--- src/rtl/coef_bank_ctrl.sv ---
// Double-buffered 32-tap complex coefficient bank: host writes a shadow copy, swap on a convolver sample boundary.
// Optional shadow readback port enabled by defining COEF_READBACK_EN.
module coef_bank_ctrl (
  input  logic              clk,
  input  logic              reset,
  input  logic              wr_en,
  input  logic [4:0]        wr_addr,
  input  logic [17:0]       wr_real,
  input  logic [17:0]       wr_imag,
  input  logic              commit_req,
  input  logic              sample_strobe,
`ifdef COEF_READBACK_EN
  input  logic [4:0]        rd_addr,
  output logic [17:0]       rd_real,
  output logic [17:0]       rd_imag,
`endif
  output logic              commit_ack,
  output logic [31:0][17:0] coef_real,
  output logic [31:0][17:0] coef_imag,
  output logic              busy,
  output logic              wr_err,
  output logic [31:0]       shadow_mask
);

  typedef enum logic {IDLE, PENDING} state_t;

  state_t             state;
  logic [31:0][17:0]  shadow_real;
  logic [31:0][17:0]  shadow_imag;

  always_ff @(posedge clk) begin
    if (reset) begin
      state       <= IDLE;
      busy        <= 1'b0;
      commit_ack  <= 1'b0;
      wr_err      <= 1'b0;
      shadow_mask <= '0;
      shadow_real <= '0;
      shadow_imag <= '0;
      // Pass-through: unity (max positive) on tap 0, everything else zero
      coef_real    <= '0;
      coef_real[0] <= 18'h1FFFF;
      coef_imag    <= '0;
    end else begin
      commit_ack <= 1'b0;
      wr_err     <= 1'b0;
      case (state)
        IDLE: begin
          if (wr_en) begin
            shadow_real[wr_addr] <= wr_real;
            shadow_imag[wr_addr] <= wr_imag;
            shadow_mask[wr_addr] <= 1'b1;
          end
          if (commit_req) begin
            state <= PENDING;
            busy  <= 1'b1;
          end
        end
        PENDING: begin
          if (wr_en) wr_err <= 1'b1;
          // Whole bank loads in one edge so the convolver never sees a mixed set
          if (sample_strobe) begin
            coef_real   <= shadow_real;
            coef_imag   <= shadow_imag;
            shadow_mask <= '0;
            commit_ack  <= 1'b1;
            busy        <= 1'b0;
            state       <= IDLE;
          end
        end
        default: begin
          state <= IDLE;
          busy  <= 1'b0;
        end
      endcase
    end
  end

`ifdef COEF_READBACK_EN
  always_ff @(posedge clk) begin
    if (reset) begin
      rd_real <= '0;
      rd_imag <= '0;
    end else begin
      rd_real <= shadow_real[rd_addr];
      rd_imag <= shadow_imag[rd_addr];
    end
  end
`endif

endmodule

--- config.mk ---
export PLATFORM = ihp-sg13g2
export DESIGN_NAME = coef_bank_ctrl
export DESIGN_NICKNAME = d
export VERILOG_FILES = /design/src/rtl/coef_bank_ctrl.sv
export SDC_FILE = /design/constraint.sdc
export NUM_CORES = 2
export LEC_CHECK = 0
export BUFFER_PORTS_ARGS = -buffer_cell sg13g2_buf_2
export CORE_MARGIN = 25
export CORE_UTILIZATION = 44
export DETAILED_ROUTE_END_ITERATION = 10
export MAX_ROUTING_LAYER = Metal4
export PLACE_DENSITY = 0.63
export SLEW_MARGIN = 20
export SYNTH_ARGS = -nofsm -noshare
export SYNTH_HDL_FRONTEND = slang
export SYNTH_SLANG_ARGS = --single-unit
--- constraint.sdc ---
create_clock -name clk -period 1.6 [get_ports clk]
set_input_delay 0.24 -clock clk [delete_from_list [all_inputs] [get_ports clk]]
set_output_delay 0.24 -clock clk [all_outputs]
set_load 0.01 [all_outputs]
--- ihp-sg13g2_excerpts/config.mk ---
# Excerpt of ihp-sg13g2/config.mk
# A value set with ?= is a default, which the design's own settings replace.
export DONT_USE_CELLS += \
sg13g2_lgcp_1 \
sg13g2_sighold \
sg13g2_slgcp_1 \
sg13g2_dfrbp_2
export CORE_MARGIN ?= 17.5
export PLACE_DENSITY ?= 0.65
export MIN_ROUTING_LAYER    ?= Metal2
export MAX_ROUTING_LAYER    ?= Metal5
--- ihp-sg13g2_excerpts/tech.lef ---
# Excerpt of ihp-sg13g2/lef/sg13g2_tech.lef
LAYER Metal2
  TYPE ROUTING ;
  DIRECTION VERTICAL ;
  PITCH 0.48 ;
  WIDTH 0.20 ;
END Metal2
LAYER Metal3
  TYPE ROUTING ;
  DIRECTION HORIZONTAL ;
  PITCH 0.42 ;
  WIDTH 0.20 ;
END Metal3
LAYER Metal4
  TYPE ROUTING ;
  DIRECTION VERTICAL ;
  PITCH 0.48 ;
  WIDTH 0.20 ;
END Metal4
LAYER Metal5
  TYPE ROUTING ;
  DIRECTION HORIZONTAL ;
  PITCH 0.42 ;
  WIDTH 0.20 ;
END Metal5
# Excerpt of ihp-sg13g2/lef/sg13g2_stdcell.lef
SITE CoreSite
  CLASS CORE ;
  SIZE 0.48 BY 3.78 ;
END CoreSite
--- ihp-sg13g2_excerpts/setRC.tcl ---
# Excerpt of ihp-sg13g2/setRC.tcl
# Resistance in kohm and capacitance in pF, per um of wire. Final timing uses extracted values instead.
set_layer_rc -layer Metal2 -resistance 2.53519E-03 -capacitance 1.69121E-04
set_layer_rc -layer Metal3 -resistance 1.54329E-03 -capacitance 1.82832E-04
set_layer_rc -layer Metal4 -resistance 6.31424E-04 -capacitance 1.66454E-04
set_layer_rc -layer Metal5 -resistance 6.84051E-04 -capacitance 8.57431E-05
set_wire_rc -signal -resistance 2.07259E-03 -capacitance 1.73072E-04
set_wire_rc -clock -resistance 2.48603E-03 -capacitance 1.44812E-04
--- ihp-sg13g2_excerpts/cells.lib ---
/* An excerpt, not the whole library; the values are those that the flow read. Cells: for some kinds
   of gate, the type with the most total area after synthesis. Some cells of the worst setup path
   after synthesis are included. Some of that path's arcs have their delay table, in full. Of an
   arc's conditions, only those that set its delay on the path are kept. Everything else is left
   out. */
/* ihp-sg13g2/lib/sg13g2_stdcell_typ_1p20V_25C.lib */
library (sg13g2_stdcell_typ_1p20V_25C) {
  delay_model : table_lookup;
  capacitive_load_unit (1,pf);
  leakage_power_unit : "1pW";
  time_unit : "1ns";
  voltage_unit : "1V";
  nom_temperature : 25;
  nom_voltage : 1.2;
  operating_conditions (sg13g2_stdcell_typ_1p20V_25C) {
    process : 1;
    temperature : 25;
    voltage : 1.2;
  }
  lu_table_template (TIMING_DELAY_7x7ds1) {
    variable_1 : input_net_transition;
    variable_2 : total_output_net_capacitance;
  }
  cell (sg13g2_a21oi_1) {
    area : 9.072;
    cell_leakage_power : 114.477;
    pin (Y) {
      direction : "output";
      function : "!((A1*A2)+B1)";
      max_capacitance : 0.3;
    }
    pin (A1) {
      direction : "input";
      capacitance : 0.00301392;
    }
    pin (A2) {
      direction : "input";
      capacitance : 0.00304949;
    }
    pin (B1) {
      direction : "input";
      capacitance : 0.00287829;
    }
  }
  cell (sg13g2_buf_16) {
    area : 45.36;
    pin (X) {
      direction : "output";
      function : "A";
      max_capacitance : 4.8;
      timing () {
        related_pin : "A";
        timing_sense : positive_unate;
        timing_type : combinational;
        cell_fall (TIMING_DELAY_7x7ds1) {
          index_1 ("0.0186, 0.0966, 0.174, 0.3294, 0.6408, 1.263, 2.5074");
          index_2 ("0.001, 0.3744, 0.624, 1.0368, 1.728, 2.88, 4.8");
          values ( \
            "0.0631229, 0.12956, 0.165312, 0.223308, 0.320019, 0.480939, 0.749005", \
            "0.100157, 0.167888, 0.203552, 0.261638, 0.358405, 0.519348, 0.78702", \
            "0.124746, 0.194519, 0.230303, 0.288416, 0.385101, 0.546034, 0.813954", \
            "0.160312, 0.234926, 0.270804, 0.328902, 0.425571, 0.586231, 0.854067", \
            "0.208986, 0.292811, 0.329244, 0.386726, 0.482565, 0.643289, 0.910704", \
            "0.26891, 0.367907, 0.406347, 0.464199, 0.560185, 0.719694, 0.985989", \
            "0.346639, 0.465055, 0.50836, 0.569306, 0.66554, 0.826143, 1.0922" \
          );
        }
      }
    }
    pin (A) {
      direction : "input";
      capacitance : 0.0170499;
    }
  }
  cell (sg13g2_dfrbpq_1) {
    area : 48.9888;
    cell_leakage_power : 510.516;
    pin (Q) {
      direction : "output";
      function : "IQ";
      max_capacitance : 0.3;
    }
    pin (CLK) {
      direction : "input";
      capacitance : 0.00276968;
    }
    pin (D) {
      direction : "input";
      capacitance : 0.00141962;
    }
    pin (RESET_B) {
      direction : "input";
      capacitance : 0.00508666;
    }
    ff (IQ,IQN) {
      clear : "RESET_B'";
      clocked_on : "CLK";
      next_state : "D";
    }
  }
  cell (sg13g2_mux2_1) {
    area : 18.144;
    cell_leakage_power : 246.339;
    pin (X) {
      direction : "output";
      function : "(!S*A0)+(S*A1)";
      max_capacitance : 0.3;
      timing () {
        related_pin : "S";
        timing_sense : negative_unate;
        timing_type : combinational;
        when : "(A0 * !A1)";
        cell_rise (TIMING_DELAY_7x7ds1) {
          index_1 ("0.0186, 0.0966, 0.174, 0.3294, 0.6408, 1.263, 2.5074");
          index_2 ("0.001, 0.0234, 0.039, 0.0648, 0.108, 0.18, 0.3");
          values ( \
            "0.115562, 0.184804, 0.228487, 0.300162, 0.420002, 0.619189, 0.950864", \
            "0.148863, 0.218209, 0.261906, 0.333675, 0.453421, 0.652689, 0.984593", \
            "0.169573, 0.238893, 0.282511, 0.354227, 0.473924, 0.673092, 1.00505", \
            "0.198968, 0.268352, 0.312032, 0.383808, 0.503451, 0.702602, 1.03451", \
            "0.239616, 0.309238, 0.352924, 0.424786, 0.544443, 0.743686, 1.07545", \
            "0.291374, 0.361519, 0.405289, 0.477068, 0.596893, 0.796155, 1.12786", \
            "0.354329, 0.426147, 0.46997, 0.541779, 0.661602, 0.861093, 1.19323" \
          );
        }
      }
    }
    pin (A0) {
      direction : "input";
      capacitance : 0.00278055;
    }
    pin (A1) {
      direction : "input";
      capacitance : 0.00288461;
    }
    pin (S) {
      direction : "input";
      capacitance : 0.00505031;
    }
  }
  cell (sg13g2_nand2_1) {
    area : 7.2576;
    cell_leakage_power : 81.2456;
    pin (Y) {
      direction : "output";
      function : "!(A*B)";
      max_capacitance : 0.3;
    }
    pin (A) {
      direction : "input";
      capacitance : 0.00288593;
    }
    pin (B) {
      direction : "input";
      capacitance : 0.00297812;
    }
  }
  cell (sg13g2_nand4_1) {
    area : 10.8864;
    pin (Y) {
      direction : "output";
      function : "!(A*B*C*D)";
      max_capacitance : 0.3;
      timing () {
        related_pin : "B";
        timing_sense : negative_unate;
        timing_type : combinational;
        cell_fall (TIMING_DELAY_7x7ds1) {
          index_1 ("0.0186, 0.0966, 0.174, 0.3294, 0.6408, 1.263, 2.5074");
          index_2 ("0.001, 0.0234, 0.039, 0.0648, 0.108, 0.18, 0.3");
          values ( \
            "0.0712232, 0.249198, 0.371532, 0.573904, 0.912287, 1.4768, 2.41725", \
            "0.0971045, 0.281225, 0.404159, 0.607289, 0.945852, 1.51009, 2.45048", \
            "0.115536, 0.311595, 0.435433, 0.638403, 0.97753, 1.54208, 2.48256", \
            "0.142168, 0.366828, 0.495835, 0.701153, 1.0408, 1.60588, 2.54714", \
            "0.179651, 0.458491, 0.602686, 0.821321, 1.16821, 1.73442, 2.67545", \
            "0.235331, 0.597597, 0.774187, 1.02576, 1.4034, 1.98936, 2.93715", \
            "0.322433, 0.80121, 1.02814, 1.34115, 1.78887, 2.44142, 3.4374" \
          );
        }
      }
    }
    pin (A) {
      direction : "input";
      capacitance : 0.00287103;
    }
    pin (B) {
      direction : "input";
      capacitance : 0.00301034;
    }
    pin (C) {
      direction : "input";
      capacitance : 0.00302907;
    }
    pin (D) {
      direction : "input";
      capacitance : 0.00299934;
    }
  }
  cell (sg13g2_nor2b_1) {
    area : 9.072;
    cell_leakage_power : 130.258;
    pin (Y) {
      direction : "output";
      function : "!(A+!B_N)";
      max_capacitance : 0.3;
    }
    pin (A) {
      direction : "input";
      capacitance : 0.00292348;
    }
    pin (B_N) {
      direction : "input";
      capacitance : 0.00226593;
    }
  }
}
Use of the excerpt's cells after synthesis.
Cells by type: dfrbpq_1 (count 2340, total area 114633.8 µm²); mux2_1 (count 1169, total area 21210.3 µm²); nand2_1 (count 2305, total area 16728.8 µm²); nor2b_1 (count 1190, total area 10795.7 µm²); a21oi_1 (count 1169, total area 10605.2 µm²); buf_16 (count 27, total area 1224.7 µm²); nand4_1 (count 20, total area 217.7 µm²); other types (20) (count 862, total area 9766.9 µm²); total (count 9082, total area 185183.1 µm²).

Cell delays on the worst setup path before layout. OpenSTA, ideal clock, no wires.

Kind: input port to flip-flop. Input arrival: 0.2400 ns.

Arc by arc: nor2b_2 (timing arc B_N->Y, edge in and out rise->rise, input transition 0.0000 ns, load 0.0087 pF, arc delay 0.0923 ns); buf_8 (timing arc A->X, edge in and out rise->rise, input transition 0.0544 ns, load 0.0260 pF, arc delay 0.0831 ns); buf_16 (timing arc A->X, edge in and out rise->rise, input transition 0.0280 ns, load 0.0453 pF, arc delay 0.0693 ns); buf_16 (timing arc A->X, edge in and out rise->rise, input transition 0.0256 ns, load 0.0298 pF, arc delay 0.0651 ns); nand4_1 (timing arc B->Y, edge in and out rise->fall, input transition 0.0217 ns, load 0.0084 pF, arc delay 0.1313 ns); buf_8 (timing arc A->X, edge in and out fall->fall, input transition 0.1309 ns, load 0.0853 pF, arc delay 0.1418 ns); buf_16 (timing arc A->X, edge in and out fall->fall, input transition 0.0502 ns, load 0.0500 pF, arc delay 0.0869 ns); mux2_1 (timing arc S->X, edge in and out fall->rise, input transition 0.0263 ns, load 0.0014 pF, arc delay 0.1201 ns).

Arrival time: 1.0299 ns. Data required time: 1.4820 ns. Path slack: 0.4521 ns.

==> impl_metrics.yaml <==
outcome:
  run_status: "finished, violations left"
  failed_checks: "fanout limit, setup timing"
finish:
  final_cell_count_no_fill: 13700
  post_route_cells_drive_above_1_share_pct: 16.0
  post-route-cell-area_mm2: 0.236
  layout-area-overhead-vs-synth_pct: 27.4
  finalNetCount: 13700
synth:
  yosysTopAreaCell: "sg13g2_dfrbpq_1"
  synth_flop_cell: "sg13g2_dfrbpq_1"
  synth_top_cells_by_area: "sg13g2_dfrbpq_1 (62%), sg13g2_mux2_1 (11%), sg13g2_nand2_1 (9.0%)"
  netlist_instances: 9082
  post-synth-top-area-fraction_pct: 61.9
  postSynthAreaPerCell_um2: 20.4
  netlist-cell-type-count: 27
  postSynthRegisterBits: 2340
  ys.warnings.count: 1
  synthMostInstantiatedCell: "sg13g2_dfrbpq_1"
  yosys-top-cells-count: "sg13g2_dfrbpq_1 (2340), sg13g2_nand2_1 (2305), sg13g2_nor2b_1 (1190)"
  synth.yosys.seq_area_share_pct: 61.9
  post_synth_instance_area_mm2: 0.185
run:
  number_of_max_capacitance_violations_reported: 0
global_route:
  globalRoute.totalOverflow: 0
  wire_length_of_the_first_global_routing_pass_um: 693000
  number_of_antenna_violations_at_the_first_check_in_global_routing: 5
  grt_start_max_net_pins: 17
  global_route.usage.total_pct: 17.4
  vias_in_the_first_global_route: 78500
die:
  floorplan.initialDensity_pct: 44.2
  fp.dieArea_mm2: 0.488
  tap_cells: 0
  floorplan.die.height_um: 699
  core_mm2: 0.419
  placementRows: 171
  die_width_um: 699
  pin_count: 1233
power:
  vdd.ir_drop.worst_mv: 17.9
  p_int_w: 0.117
  power_leakage_nw: 13000
  netSwitchingFraction_pct: 15.4
  clkPwrFrac_pct: 39.7
  p_seq_share_pct: 57.5
  power_frac_comb_pct: 2.8
  pwr_density_cell_mw_per_mm2: 587
  net-switching-power_w: 0.0213
worst_setup_path:
  crit_buf_inv: 5
  timing.critical_path.slowest_cell_delay_ps: 390
  slowest_stage_cell_on_the_critical_path: "sg13g2_dlygate4sd3_1"
  worstPathArrival_ps: 2070
  critPathMostFrequentCell: "sg13g2_buf_2"
  timing.critical_path.from_type: "input port"
  reg2reg_setup_slack_ps: 110
  critical_path_class: "in -> reg"
  critPathCaptureType: "flip-flop"
  required_ps: 1940
  worstPathCellList: "dlygate4sd3_1 > buf_2 > nor2b_2 > nand4_1 > buf_2 > buf_8 > buf_1 > mux2_1"
  critPathMaxFanout: 8
  timing.critical_path.max_delay_family: "buffers and inverters"
placement:
  routabilityCongestion: 0.753
  placed_cells: 13300
  dp_hpwl_um: 406000
  buffer_ports.inserted: 1232
  placement.cell_area_mm2: 0.217
clock_tree:
  cts-htree-levels: 6
  cts_tree: "built"
  clk_root_buffer_cell: "sg13g2_buf_16"
  clockBufferDepth: 4
  clkSlewWorstSetupHoldPaths_ps: 30
  tritoncts.num_buffers: 374
  tritoncts_num_sinks: 2340
  worst_skew_pair.late_latency_ps: 470
drt:
  route.antenna.remaining_nets: 0
  vias: 74200
  drt_drc: 0
  drt_iter0_drc: 4069
  avg_wl_per_cell_um: 36.3
  wirelength_um: 498000
  vias_per_cell: 5.41
  drt_first_pass_iters: 5
sta:
  minimum_clock_period_after_layout_ps: 1730
  worst_margin_slew_ps: 470
  timing.final.ws_setup_ps: -132
  period_share_pct: 108
  maxClockFrequency_mhz: 577
  timing_hold_violations_final: 0
  finClkSkew_ps: 16.7
  maxSlewViolCount: 0
  rsz0062_at_grt: "no"
  number_of_max_fanout_violations_in_the_final_report: 3
  final-setup-viol-count: 32
  maxSlewHeadroom_pct: 81.3
hold_path:
  worst_hold_class: "in -> reg"
[layer usage]
metal,up-vias,routed length (um),global-route usage (%),share of wire [%]
Metal3,1203,238000,22.0,48
Metal1,38500,-,-,-
Metal2,34500,247000,28.7,50
Metal4,0,12700,0.349,2.5
Metal5,-,0,-,0
[layout make-up]
class                   count  area [um^2]
fillers                 21800       183000
flip-flops and latches   2340       115000
multi-input cells        5898        60000
repair buffers           2714        26000
clock buffers             401        18200
tie cells                2340        17000
diodes                     14         76.2
inverters                   4         23.6
clock inverters             1         10.9
[tightest hold or removal path, delay by kind of cell]
family                 cells  cell delay (ps)
muxes                      1              110
and+or+nand+nor            1               90
buffers and inverters      2              150
[stage by stage]
step                setup WS [ps]  TNS (ps)  total power, W  util (%)  hold WS (ps)
finish                       -132     -2630           0.138      56.3           179
floorplan                     452         0          0.0826         -           269
global route                 7.09         0           0.141      56.3          7.90
CTS                          13.7         0           0.138      56.3          2.00
detailed placement           -293    -52200          0.0840      51.8           280
global placement             -299    -39990          0.0840      51.8           276
[logic make-up (layout without fill, tap and decap cells)]
logic type	Yosys count	in the layout	share of synthesized area, %
flops	2340	2340	61.9
buf+inv	843	3120	5.68
compound gates	1169	1169	5.73
other cells	1	2354	0.00392
simple gates	3560	3560	15.2
mux	1169	1169	11.5
[placed cells by master (no fill, tap or decap), types with 148 or more instances in the layout]
| master | n |
|---|---|
| sg13g2_tiehi | 2340 |
| sg13g2_dfrbpq_1 | 2339 |
| sg13g2_nand2_1 | 2304 |
| sg13g2_buf_2 | 1494 |
| sg13g2_nor2b_1 | 1190 |
| sg13g2_a21oi_1 | 1169 |
| sg13g2_mux2_1 | 1169 |
| sg13g2_buf_1 | 914 |
| sg13g2_buf_16 | 406 |
| sg13g2_buf_4 | 148 |
[power by group through the flow]
stage	sequential, W	combinational (W)	clock, W
after floorplan	0.0802	0.00235	0
after global placement	0.0803	0.00368	0
after detailed placement	0.0803	0.00373	0
after CTS	0.0796	0.00379	0.0549
after global routing	0.0796	0.00430	0.0571
final	0.0797	0.00388	0.0549
[what timing repair did]
item | CTS | global route
resized for setup | 5 | 9
endpoints found under the hold margin | 38 | 0
hold buffers | 25 | 0
endpoints found under the setup margin | 96 | 60
setup buffers | 3 | 0
[state kept, by name (all words and copies together), names as in the netlist]
signal and count:
commit_ack 1, shadow_real 576, wr_err 1, busy 1, shadow_imag 576, coef_real 576
coef_imag 576, state 1, shadow_mask 32
[path summary, 6_finish.rpt]
path | from | endpoint | cells past startpoint
setup / recovery | wr_addr[4] | shadow_imag[337] | 8
hold / removal | wr_real[1] | shadow_real[217] | 4
setup reg to reg | state | shadow_imag[337] | 8
hold reg to reg | shadow_imag[33] | coef_imag[33] | 2
Note: power is estimated with default switching activity, not from simulation.
